<file path="src/rtl/audio_sched_pkg.sv">
// Shared types and default sizing for the tone-channel beat scheduler.
// Holds the scheduler state enum plus loop/effect length and width constants.
package audio_sched_pkg;

    localparam int DEF_BEAT_W   = 12;
    localparam int DEF_LOOP_LEN = 1200;
    localparam int DEF_NUM_SFX  = 4;
    localparam int DEF_SFX_LEN  = 16;
    localparam int DEF_ID_W     = 2;
    localparam int DEF_SB_W     = 4;

    typedef enum logic [1:0] {
        IDLE   = 2'd0,
        MUSIC  = 2'd1,
        SFX    = 2'd2,
        PAUSED = 2'd3
    } sched_state_t;

endpackage

</file>
<file path="src/rtl/sfx_prio_arbiter.sv">
// Combinational fixed-priority arbiter: lowest asserted request index wins.
// Ports: req (in), gnt one-hot (out), id encoded winner (out), any_req (out).
module sfx_prio_arbiter #(
    parameter int NUM_SFX = 4,
    parameter int ID_W    = 2
) (
    input  logic [NUM_SFX-1:0] req,
    output logic [NUM_SFX-1:0] gnt,
    output logic [ID_W-1:0]    id,
    output logic               any_req
);

    // Scan from the top down so the lowest set index is written last.
    always_comb begin
        gnt = '0;
        id  = '0;
        for (int i = NUM_SFX - 1; i >= 0; i--) begin
            if (req[i]) begin
                gnt    = '0;
                gnt[i] = 1'b1;
                id     = ID_W'(i);
            end
        end
    end

    assign any_req = |req;

endmodule

</file>
<file path="src/rtl/audio_beat_scheduler.sv">
// Beat-rate scheduler for the tone channel: music beat index plus effect arbitration.
// Ports: clk22, rst, music_en, pause, sfx_req in; sfx_ack, beat_num, music_mute,
// sfx_active, sfx_id, sfx_beat, loop_done out (all registered).
module audio_beat_scheduler
    import audio_sched_pkg::*;
#(
    parameter int BEAT_W   = DEF_BEAT_W,
    parameter int LOOP_LEN = DEF_LOOP_LEN,
    parameter int NUM_SFX  = DEF_NUM_SFX,
    parameter int SFX_LEN  = DEF_SFX_LEN,
    parameter int ID_W     = DEF_ID_W,
    parameter int SB_W     = DEF_SB_W
) (
    input  logic               clk22,
    input  logic               rst,
    input  logic               music_en,
    input  logic               pause,
    input  logic [NUM_SFX-1:0] sfx_req,
    output logic [NUM_SFX-1:0] sfx_ack,
    output logic [BEAT_W-1:0]  beat_num,
    output logic               music_mute,
    output logic               sfx_active,
    output logic [ID_W-1:0]    sfx_id,
    output logic [SB_W-1:0]    sfx_beat,
    output logic               loop_done
);

    sched_state_t       state, state_n;
    logic [NUM_SFX-1:0] gnt;
    logic [ID_W-1:0]    gnt_id;
    logic               any_req;

    logic [NUM_SFX-1:0] ack_n;
    logic [BEAT_W-1:0]  beat_n;
    logic               mute_n;
    logic               active_n;
    logic [ID_W-1:0]    id_n;
    logic [SB_W-1:0]    sb_n;
    logic               loop_n;
    logic               do_grant;

    sfx_prio_arbiter #(
        .NUM_SFX (NUM_SFX),
        .ID_W    (ID_W)
    ) u_arb (
        .req     (sfx_req),
        .gnt     (gnt),
        .id      (gnt_id),
        .any_req (any_req)
    );

    always_comb begin
        state_n  = state;
        beat_n   = beat_num;
        ack_n    = '0;
        mute_n   = 1'b1;
        active_n = sfx_active;
        id_n     = sfx_id;
        sb_n     = sfx_beat;
        loop_n   = 1'b0;
        do_grant = 1'b0;

        if (pause) begin
            state_n = PAUSED;
        end else begin
            unique case (state)
                IDLE: begin
                    beat_n = '0;
                    if (any_req) begin
                        do_grant = 1'b1;
                    end else if (music_en) begin
                        state_n = MUSIC;
                        mute_n  = 1'b0;
                    end
                end
                MUSIC: begin
                    if (any_req) begin
                        // Music freezes on the grant edge.
                        do_grant = 1'b1;
                        if (!music_en) beat_n = '0;
                    end else if (!music_en) begin
                        beat_n  = '0;
                        state_n = IDLE;
                    end else begin
                        mute_n = 1'b0;
                        if (beat_num == BEAT_W'(LOOP_LEN)) begin
                            beat_n = '0;
                            loop_n = 1'b1;
                        end else begin
                            beat_n = beat_num + BEAT_W'(1);
                        end
                    end
                end
                SFX: begin
                    if (!music_en) beat_n = '0;
                    if (sfx_beat == SB_W'(SFX_LEN - 1)) begin
                        if (any_req) begin
                            do_grant = 1'b1;
                        end else begin
                            active_n = 1'b0;
                            if (music_en) begin
                                state_n = MUSIC;
                                mute_n  = 1'b0;
                            end else begin
                                state_n = IDLE;
                            end
                        end
                    end else begin
                        sb_n = sfx_beat + SB_W'(1);
                    end
                end
                PAUSED: begin
                    // Exit edge only restores the state; counting resumes next edge.
                    if (!music_en) beat_n = '0;
                    if (sfx_active) begin
                        state_n = SFX;
                    end else if (music_en) begin
                        state_n = MUSIC;
                        mute_n  = 1'b0;
                    end else begin
                        state_n = IDLE;
                    end
                end
                default: begin
                    state_n = IDLE;
                end
            endcase
        end

        if (do_grant) begin
            state_n  = SFX;
            ack_n    = gnt;
            id_n     = gnt_id;
            sb_n     = '0;
            active_n = 1'b1;
        end
    end

    always_ff @(posedge clk22 or posedge rst) begin
        if (rst) begin
            state      <= IDLE;
            beat_num   <= '0;
            sfx_ack    <= '0;
            sfx_active <= 1'b0;
            sfx_id     <= '0;
            sfx_beat   <= '0;
            music_mute <= 1'b1;
            loop_done  <= 1'b0;
        end else begin
            state      <= state_n;
            beat_num   <= beat_n;
            sfx_ack    <= ack_n;
            sfx_active <= active_n;
            sfx_id     <= id_n;
            sfx_beat   <= sb_n;
            music_mute <= mute_n;
            loop_done  <= loop_n;
        end
    end

endmodule

</file>
<file path="config.mk">
export PLATFORM = asap7
export DESIGN_NAME = audio_beat_scheduler
export DESIGN_NICKNAME = d
export VERILOG_FILES = /design/src/rtl/audio_sched_pkg.sv /design/src/rtl/sfx_prio_arbiter.sv /design/src/rtl/audio_beat_scheduler.sv
export SDC_FILE = /design/constraint.sdc
export NUM_CORES = 1
export LEC_CHECK = 0
export ABC_AREA = 1
export CAP_MARGIN = 5
export CORE_MARGIN = 3
export CORE_UTILIZATION = 65
export CORNER = BC
export CTS_CLUSTER_SIZE = 25
export DETAILED_ROUTE_END_ITERATION = 12
export DONT_BUFFER_PORTS = 1
export PLACE_DENSITY = 0.81
export SLEW_MARGIN = 20
export SYNTH_ARGS = -nofsm -noshare
export SYNTH_HDL_FRONTEND = slang
export SYNTH_SLANG_ARGS = --single-unit
</file>
<file path="constraint.sdc">
# times in ps, capacitances in fF
create_clock -name clk22 -period 450 [get_ports clk22]
set_input_delay 90 -clock clk22 [delete_from_list [all_inputs] [get_ports clk22]]
set_output_delay 90 -clock clk22 [all_outputs]
set_load 2 [all_outputs]
</file>
==> results_dict.tcl, run 1 <==
set metrics [dict create \
    cts_buffers 3 \
    wl_per_cell_um 1.893 \
    total_power_uw 246.3 \
    p_leak_nw 13.96 \
    vias 1749 \
    post-route-drc-count 0 \
    grt_overflow 0 \
    path_buf_inv 1 \
    nNetsFinal 243 \
    reg2reg_depth 7 \
    wl_m3_um 283 \
    sw_frac_of_total_pct 45.64 \
    drt-m2-wl_um 163 \
    area_growth_pct 8.517 \
    finalHoldViolCount 0 \
    maxCapViolCount 0 \
    grt_pass1_vias 1695 \
    period_needed_ps 216.7 \
    m4_length_um 50 \
    gp_congestion 0.5060 \
    synth_cell_types 30 \
    slew_headroom_pct 49.63 \
    port_buffers 0 \
    via_per_inst 6.246 \
    hold_path.class "register to register" \
    hold_depth 1 \
    worst_slack_ps 233.3 \
    power_frac_clock_pct 15.2 \
    slew_viol_final 0 \
    worst-setup-path-type "register to output pin" \
    syn_avg_cell_area_um2 0.1300 \
    rsz0062_at_grt "false" \
    synth_warnings 1 \
    post-dp-hpwl_um 441.8 \
    crit_cells 1 \
    initial_utilization_pct 67.78 \
    utilization_pct 73.55 \
    rows 23 \
    ys_seq_area_share_pct 37.84 \
    grt_max_degree 28 \
    die-width_um 12.45 \
    regArea_um2 10.24 \
    skew_ps 3.603 \
    clkTransAtPathRegs_ps 31 \
    arrival_ps 127 \
    grt_pass1_wl_um 839 \
    multi_input_area_um2 14.41 \
    slowest_stage "DFFASRHQNx1" \
    coreArea_um2 39.91 \
    pwr-share-comb_pct 43.4 \
    worstPathMaxFanout 5 \
    fillers 224 \
    internal_power_uw 133.9 \
    finalCritPeriodShare_pct 48.17 \
    cp_top_family "flip-flops" \
    synth-seq-cells 27 \
    clock-root-buffer "BUFx2" \
    num_io_pins 33 \
    clk_latency_ps 37 \
    grt_usage_pct 4.224 \
    die_h_um 12.45 \
    cp.required_ps 360 \
    cts_buffer_depth 2 \
    final-setup-viol-count 0 \
    powerDensity_mw_per_mm2 8393 \
    drtIter0Drc 95 \
    tightest_slew_ps 161.2 \
    final_antenna_net_count 0 \
    drive_gt1_share_pct 15.81 \
    cp-start-kind "register" \
    ir_worst_vdd_mv 2.626 \
    cpPeakStageDelay_ps 63 \
    cts_max_level 1 \
    switchingPower_uw 112.4 \
    outcome "completed" \
    pre_cts_slack_ps 241.0 \
    cp_cell_sequence "INVx1" \
    diodes 0 \
    post_cts_resized 0 \
    cts_sinks 27 \
    worstSetupEndpointType "output pin" \
    postCtsSetupBuffers 0 \
    syn_area_um2 27.05 \
    first_pass_iters 2 \
    hold_buffers 0 \
    seqPwrFrac_pct 41.4 \
    setup_tns_ps 0 \
    maxUsedRoutingLayer "M5" \
    clock.fmax_mhz 4614 \
    cts_tree "done" \
    wl_um 530 \
    die_area_um2 155.0 \
    synthCells 208 \
]
[area by class of cell]
type	count	area share (%)
multi-input combinational	138	49.08
sequential	27	34.87
inverter	38	6.458
tap	46	4.570
tie	27	4.024
clock buffer	4	0.9935
[path summary, 6_finish.rpt]
check                                         from                endpoint  slack [ps]
max                        beat_num[4]$_DFFE_PP0N_             beat_num[4]         233
min                         sfx_active$_DFFE_PP0P_  sfx_active$_DFFE_PP0P_          38
max reg2reg                sfx_beat[1]$_DFFE_PP0P_    state[0]$_DFFE_PP0P_         266
min reg2reg                 sfx_active$_DFFE_PP0P_  sfx_active$_DFFE_PP0P_          38
max in group asynchronous                      rst    music_mute$_DFF_PP1_         316
min in group asynchronous                      rst     loop_done$_DFF_PP0_          77
[layout by cell type, fill, tap and decap left out, types with 2 or more instances in the layout]
master	count
AND2x2	5
AND2x4	2
AND3x1	14
AND3x2	4
AO21x1	9
AO22x1	2
AOI21x1	14
BUFx2	4
DFFASRHQNx1	27
INVx1	29
INVx2	6
NAND2x1	25
NAND2x2	2
NAND3x1	3
NOR2x1	28
NOR3x1	3
OA21x2	2
OAI21x1	11
OR4x1	4
TIEHIx1	27
XOR2x2	5
[Yosys cell counts]
cell type    instances  area share (%)
NAND2x1             25             8.1
INVx2                6             1.3
NOR2x2               1            0.54
AND4x1               1            0.38
BUFx3                2            0.65
OR2x2                1            0.32
INVx1               29             4.7
DFFASRHQNx1         27              38
OAI21x1             11             4.7
INVx4                1            0.32
XOR2x2               5             3.0
TIEHIx1              1            0.16
AO21x1               9             2.9
AND3x1              14             4.5
OA21x2               2            0.75
AND3x2               4             1.5
AO22x2               1            0.54
AND2x2               5             1.6
NOR3x2               1             1.1
NOR3x1               3             1.8
BUFx6f               2             1.1
NAND2x2              2             1.1
NAND3x1              3             1.8
NOR2x1              28             9.1
AND2x4               2             1.1
AOI21x1             14             6.0
AO22x1               2            0.97
INVx3                1            0.27
OR4x1                4             1.5
INVx6                1            0.43
[kinds of logic (layout without fill, tap and decap cells)]
logic type / Yosys count / in the layout / share of synthesized area (%)
buffers and inverters: 42 / 42 / 8.733
AND/OR/NAND/NOR: 94 / 94 / 34.34
AO/OA/AOI/OAI: 39 / 39 / 15.96
other: 1 / 27 / 0.1617
XOR/XNOR: 5 / 5 / 2.965
flip-flops: 27 / 27 / 37.84
[per-stage QoR]
| step | area (um2) | hold WS [ps] | instances |
|---|---|---|---|
| finish | 29.35 | 38.37 | 280 |
| global route | 29.35 | 38.80 | 280 |
| CTS | 29.35 | 38.41 | 280 |
| detailed placement | 29.06 | 38.32 | 276 |
| global placement | 29.06 | 38.16 | 276 |
| floorplan | 28.18 | 36.88 | 234 |
[sequential cells by signal, indices dropped and copies added, names as in the netlist]
register and count:
beat_num 12, sfx_id 2, sfx_active 1, loop_done 1, music_mute 1, sfx_beat 4
state 2, sfx_ack 4
[power groups by stage]
stage | Sequential [mW] | Combinational, mW | Clock, mW
finish | 0.102 | 0.107 | 0.0374
global route | 0.103 | 0.113 | 0.0413
CTS | 0.102 | 0.108 | 0.0386
detailed placement | 0.104 | 0.108 | 0
global placement | 0.104 | 0.106 | 0
floorplan | 0.0951 | 0.113 | 0
[routing by layer]
layer	track usage [%]	vias up
M3	9.278	81
M7	0	-
M1	-	681
M4	1.883	30
M2	7.572	957
M6	0	0
M5	1.704	0
Note: power is estimated with default switching activity, not from simulation.
==> run 2: changes to the inputs <==
CORE_UTILIZATION = 63   (was 65)
PLACE_DENSITY = 0.78   (was 0.81)
clock period = 210 ps   (was 450 ps; I/O delays follow)
==> run 2 against run 1 <==
Combinational power grew 120%. Global-route usage shrank 0.099 points. Via count grew 3.4%. Largest cell class unchanged. Largest power group unchanged.
==> results_dict.tcl, run 2 (synthesis gave the netlist of run 1 again) <==
set metrics [dict create \
    outcome "completed" \
    fillers 222 \
    sw_frac_of_total_pct 46.70 \
    maxCapViolCount 0 \
    drt-m2-wl_um 190 \
    hold_path.class "input port to asynchronous set/reset pin" \
    finalNonFillerCells 285 \
    num_io_pins 33 \
    cts_buffer_depth 2 \
    clk_latency_ps 39 \
    arrival_ps 210 \
    drive_gt1_share_pct 17.57 \
    m4_length_um 74 \
    initial_utilization_pct 67.21 \
    grt_max_degree 17 \
    rsz0062_at_grt "false" \
    p_leak_nw 14.22 \
    cts_buffers 3 \
    slew_viol_final 0 \
    port_buffers 0 \
    power_frac_clock_pct 16.0 \
    clock-root-buffer "BUFx2" \
    grt_pass1_wl_um 864 \
    internal_power_uw 286.2 \
    final-setup-viol-count 0 \
    period_needed_ps 183.7 \
    die-width_um 12.55 \
    coreArea_um2 40.24 \
    die_h_um 12.55 \
    post-route-drc-count 0 \
    skew_ps 3.729 \
    switchingPower_uw 250.8 \
    seqPwrFrac_pct 40.6 \
    grt_overflow 0 \
    post_cts_resized 0 \
    via_per_inst 6.344 \
    final_antenna_net_count 0 \
    cts_max_level 1 \
    pwr-share-comb_pct 43.4 \
    clkTransAtPathRegs_ps 35 \
    cts_tree "done" \
    reg2reg_depth 6 \
    cts_sinks 27 \
    setup_tns_ps 0 \
    nNetsFinal 248 \
    drtIter0Drc 41 \
    worst_slack_ps 26.32 \
    placed_cell_area_um2 29.15 \
    reg_top3 "beat_num: 12 flops, sfx_ack: 4 flops, sfx_beat: 4 flops" \
    total_power_uw 537.0 \
    cp.required_ps 237 \
    rows 23 \
    ir_worst_vdd_mv 8.558 \
    r2r-start "state[0]$_DFFE_PP0P_" \
    wl_per_cell_um 1.884 \
    slew_headroom_pct 73.40 \
    first_pass_iters 3 \
    tightest_slew_ps 85.12 \
    finalHoldViolCount 0 \
    gp_congestion 0.5068 \
    grt_usage_pct 4.126 \
    cp-start-kind "register" \
    final_area_um2 29.74 \
    grt_pass1_vias 1716 \
    layout_commonest_cell "INVx1" \
    diodes 0 \
    pre_cts_slack_ps 32.44 \
    worst-setup-path-type "register to register" \
    worstPathMaxFanout 7 \
    wl_um 537 \
    powerDensity_mw_per_mm2 18050 \
    rr_endpoint "beat_num[6]$_DFFE_PP0N_" \
    reg2reg_slack_ps 26 \
    worstSetupEndpointType "register" \
    die_area_um2 157.6 \
    finalCritPeriodShare_pct 87.47 \
    vias 1808 \
    clock.fmax_mhz 5444 \
    dp_cells 277 \
    post-dp-hpwl_um 442.3 \
    largest_register_ffs 12 \
    mostFrequentLayoutCells "INVx1 (29), NOR2x1 (28), DFFASRHQNx1 (27), TIEHIx1 (27), NAND2x1 (25)" \
    regMostFlops "beat_num" \
    wl_m3_um 240 \
    area_growth_pct 9.973 \
]
-- run 2: worst max-delay path by stage --
stage               cells past startpoint                       to                    start
finish                                  6  beat_num[6]$_DFFE_PP0N_     state[0]$_DFFE_PP0P_
global route                            6  sfx_beat[1]$_DFFE_PP0P_     state[1]$_DFFE_PP0P_
CTS                                     6  sfx_beat[1]$_DFFE_PP0P_     state[1]$_DFFE_PP0P_
detailed placement                      4  sfx_beat[2]$_DFFE_PP0P_     state[1]$_DFFE_PP0P_
global placement                        4  sfx_beat[2]$_DFFE_PP0P_     state[1]$_DFFE_PP0P_
floorplan                               6  beat_num[7]$_DFFE_PP0N_  beat_num[0]$_DFFE_PP0N_
-- run 2: critical path, cell delays in order, from the launching register on --
cell	delay [ps]
DFFASRHQNx1	68
INVx3	18
AND3x1	23
INVx2	14
NOR2x1	15
AO21x1	15
OA21x2	16
-- run 2: cell type report --
class	instances	area (um2)	area share [%]
clock inverter	1	0.08748	0.2941
clock buffer	3	0.2187	0.7353
sequential	27	10.24	34.41
multi-input combinational	138	14.41	48.43
tie	27	1.181	3.971
timing repair buffer	5	0.3791	1.275
tap	46	1.341	4.510
inverter	38	1.895	6.373
-- run 2: layer usage --
| metal | global-route usage (%) | share of wire, % | up-vias |
|---|---|---|---|
| M7 | 0 | 0 | - |
| M6 | 0 | 0 | 0 |
| M5 | 1.570 | 5.8 | 2 |
| M4 | 2.059 | 14 | 29 |
| M3 | 7.623 | 45 | 127 |
| M2 | 8.908 | 35 | 959 |
| M1 | - | - | 691 |
-- run 2: repair_timing --
item	CTS	global route
hold buffers	4	0
setup buffers	0	0
hold endpoints to repair	4	0
-- run 2: power by group through the flow --
| stage | clock network [mW] | registers, mW | logic (mW) |
|---|---|---|---|
| final | 0.0857 | 0.218 | 0.233 |
| after global routing | 0.0923 | 0.221 | 0.246 |
| after CTS | 0.0873 | 0.218 | 0.235 |
| after detailed placement | 0 | 0.222 | 0.232 |
| after global placement | 0 | 0.222 | 0.228 |
| after floorplan | 0 | 0.204 | 0.242 |
-- run 2: through the flow --
step,hold WS [ps],utilization [%]
2_1_floorplan,36.88,-
3_3_place_gp,37.89,72.43
3_5_place_dp,38.05,72.43
4_1_cts,2.227,73.91
5_1_grt,1.662,73.91
6_report,3.184,73.91
==> run 3: changes to the inputs <==
CORE_MARGIN = unset   (was 3)
REMOVE_ABC_BUFFERS = 1   (was unset)
==> run 3 against run 2 <==
First-iteration DRC count decreased by 34%. Global-route usage increased by 4.0 points. Wire length decreased by 11%. Cell area unchanged. Die area decreased by 54%. Clock-buffer cell count unchanged. Sequential power about the same. Clock power about the same. Fmax increased by 0.30%. Total power decreased by 0.50%.
==> results_dict.tcl, run 3 (synthesis gave the netlist of run 1 again) <==
set metrics [dict create \
    seqPwrFrac_pct 40.8 \
    wl_per_cell_um 1.674 \
    diodes 0 \
    gp_congestion 0.4995 \
    p_leak_nw 14.22 \
    grt_pass1_vias 1718 \
    reg_top3 "beat_num: 12 flops, sfx_ack: 4 flops, sfx_beat: 4 flops" \
    worst-setup-path-type "register to register" \
    mostFrequentLayoutCells "INVx1 (29), NOR2x1 (28), DFFASRHQNx1 (27), TIEHIx1 (27), NAND2x1 (25)" \
    cp_top_family "simple AND/OR/NAND/NOR gates" \
    m4_length_um 51 \
    finalHoldViolCount 0 \
    final-setup-viol-count 0 \
    grt_usage_pct 8.134 \
    slowest_stage "DFFASRHQNx1" \
    worstSetupEndpointType "register" \
    wl_m3_um 220 \
    grt_max_degree 17 \
    ir_worst_vdd_mv 7.956 \
    period_needed_ps 183.1 \
    slew_headroom_pct 71.39 \
    vias 1800 \
    clock-root-buffer "BUFx2" \
    worstPathMaxFanout 7 \
    finalNonFillerCells 285 \
    rsz0062_at_grt "false" \
    initial_utilization_pct 67.21 \
    cp.required_ps 240 \
    internal_power_uw 286.2 \
    cts_buffers 3 \
    drtIter0Drc 27 \
    multi_input_area_um2 14.41 \
    clk_latency_ps 39 \
    pwr-share-comb_pct 43.1 \
    post_cts_resized 0 \
    sw_frac_of_total_pct 46.43 \
    post-dp-hpwl_um 376.4 \
    arrival_ps 213 \
    hold_depth 2 \
    setup_tns_ps 0 \
    layout_commonest_cell "INVx1" \
    wl_um 477 \
    outcome "completed" \
    grt_pass1_wl_um 793 \
    via_per_inst 6.316 \
    power_frac_clock_pct 16.1 \
    cts_tree "done" \
    slew_viol_final 0 \
    clock.fmax_mhz 5461 \
    crit_cells 6 \
    reg2reg_depth 6 \
    first_pass_iters 3 \
    cts_buffer_depth 2 \
    die-width_um 8.552 \
    die_h_um 8.552 \
    placed_cell_area_um2 29.15 \
    regArea_um2 10.24 \
    drive_gt1_share_pct 17.57 \
    path_buf_inv 1 \
    coreArea_um2 40.24 \
    cp-start-kind "register" \
    rows 23 \
    largest_register_ffs 12 \
    hold_path.class "input port to register" \
    switchingPower_uw 248.1 \
    drt-m2-wl_um 184 \
    cts_sinks 27 \
    port_buffers 0 \
    powerDensity_mw_per_mm2 17960 \
    reg2reg_slack_ps 27 \
    fillers 235 \
    grt_overflow 0 \
    final_area_um2 29.74 \
    cts_max_level 1 \
    finalCritPeriodShare_pct 87.21 \
    die_area_um2 73.14 \
    cpPeakStageDelay_ps 70 \
    postCtsSetupBuffers 0 \
    final_antenna_net_count 0 \
    tightest_slew_ps 91.56 \
    cp_cell_sequence "INVx4 > AND3x2 > AND2x4 > NAND2x1 > NAND2x1 > AND3x2" \
    regMostFlops "beat_num" \
    skew_ps 4.020 \
    clkTransAtPathRegs_ps 36 \
    num_io_pins 33 \
    maxCapViolCount 0 \
    nNetsFinal 248 \
    post-route-drc-count 0 \
    dp_cells 277 \
    area_growth_pct 9.973 \
]
==> run 3: cell counts in the layout (fill, tap and decap cells not counted) <==
Identical to the previous run, type by type.
==> run 3: path summary, 6_finish.rpt <==
path,from,end
worst max-delay path,state[1]$_DFFE_PP0P_,sfx_beat[1]$_DFFE_PP0P_
worst min-delay path,sfx_req[0],sfx_ack[1]$_DFF_PP0_
worst max register to register,state[1]$_DFFE_PP0P_,sfx_beat[1]$_DFFE_PP0P_
worst min register to register,sfx_active$_DFFE_PP0P_,sfx_active$_DFFE_PP0P_
max in group asynchronous,rst,beat_num[10]$_DFFE_PP0N_
min in group asynchronous,rst,sfx_ack[0]$_DFF_PP0_
==> run 3: per-stage QoR <==
| stage | hold WS (ps) | util, % | power [mW] | worst slack, ps |
|---|---|---|---|---|
| after floorplan | 36.88 | - | 0.4287 | 40.07 |
| final | 2.837 | 73.91 | 0.5343 | 26.87 |
| after global placement | 38.01 | 72.43 | 0.4465 | 32.84 |
| after global routing | 2.813 | 73.91 | 0.5523 | 19.61 |
| after CTS | 2.360 | 73.91 | 0.5368 | 28.13 |
| after detailed placement | 39.14 | 72.43 | 0.4512 | 32.14 |
==> run 3: final cells by class <==
cell class / instances / share of cell area (%)
multi-input combinational: 138 / 48.43
timing repair buffer: 5 / 1.275
inverter: 38 / 6.373
clock buffer: 3 / 0.7353
sequential: 27 / 34.41
tie: 27 / 3.971
clock inverter: 1 / 0.2941
tap: 46 / 4.510
==> run 3: power by group through the flow <==
stage	logic (mW)	clock network (mW)	registers, mW
finish	0.230	0.0860	0.218
global route	0.241	0.0911	0.220
CTS	0.231	0.0876	0.218
detailed placement	0.229	0	0.222
global placement	0.225	0	0.222
floorplan	0.210	0	0.219
==> run 3: what timing repair did <==
| action | CTS | global route |
|---|---|---|
| setup endpoints to repair | 0 | 0 |
| endpoints found under the hold margin | 4 | 0 |
| hold buffers | 4 | 0 |
==> run 3: worst register-to-register path, delay by kind of cell, from the launching register on <==
| kind | cells | stage delay [ps] |
|---|---|---|
| and+or+nand+nor | 5 | 88 |
| buffers and inverters | 1 | 16 |
| DFF | 1 | 70 |
==> run 3: routing by layer <==
layer	vias to the layer above	track usage, %	part of all wire (%)
M5	0	2.405	4.4
M6	0	0	0
M2	962	19.23	39
M7	-	0	0
M3	124	16.12	46
M1	691	-	-
M4	23	1.863	11
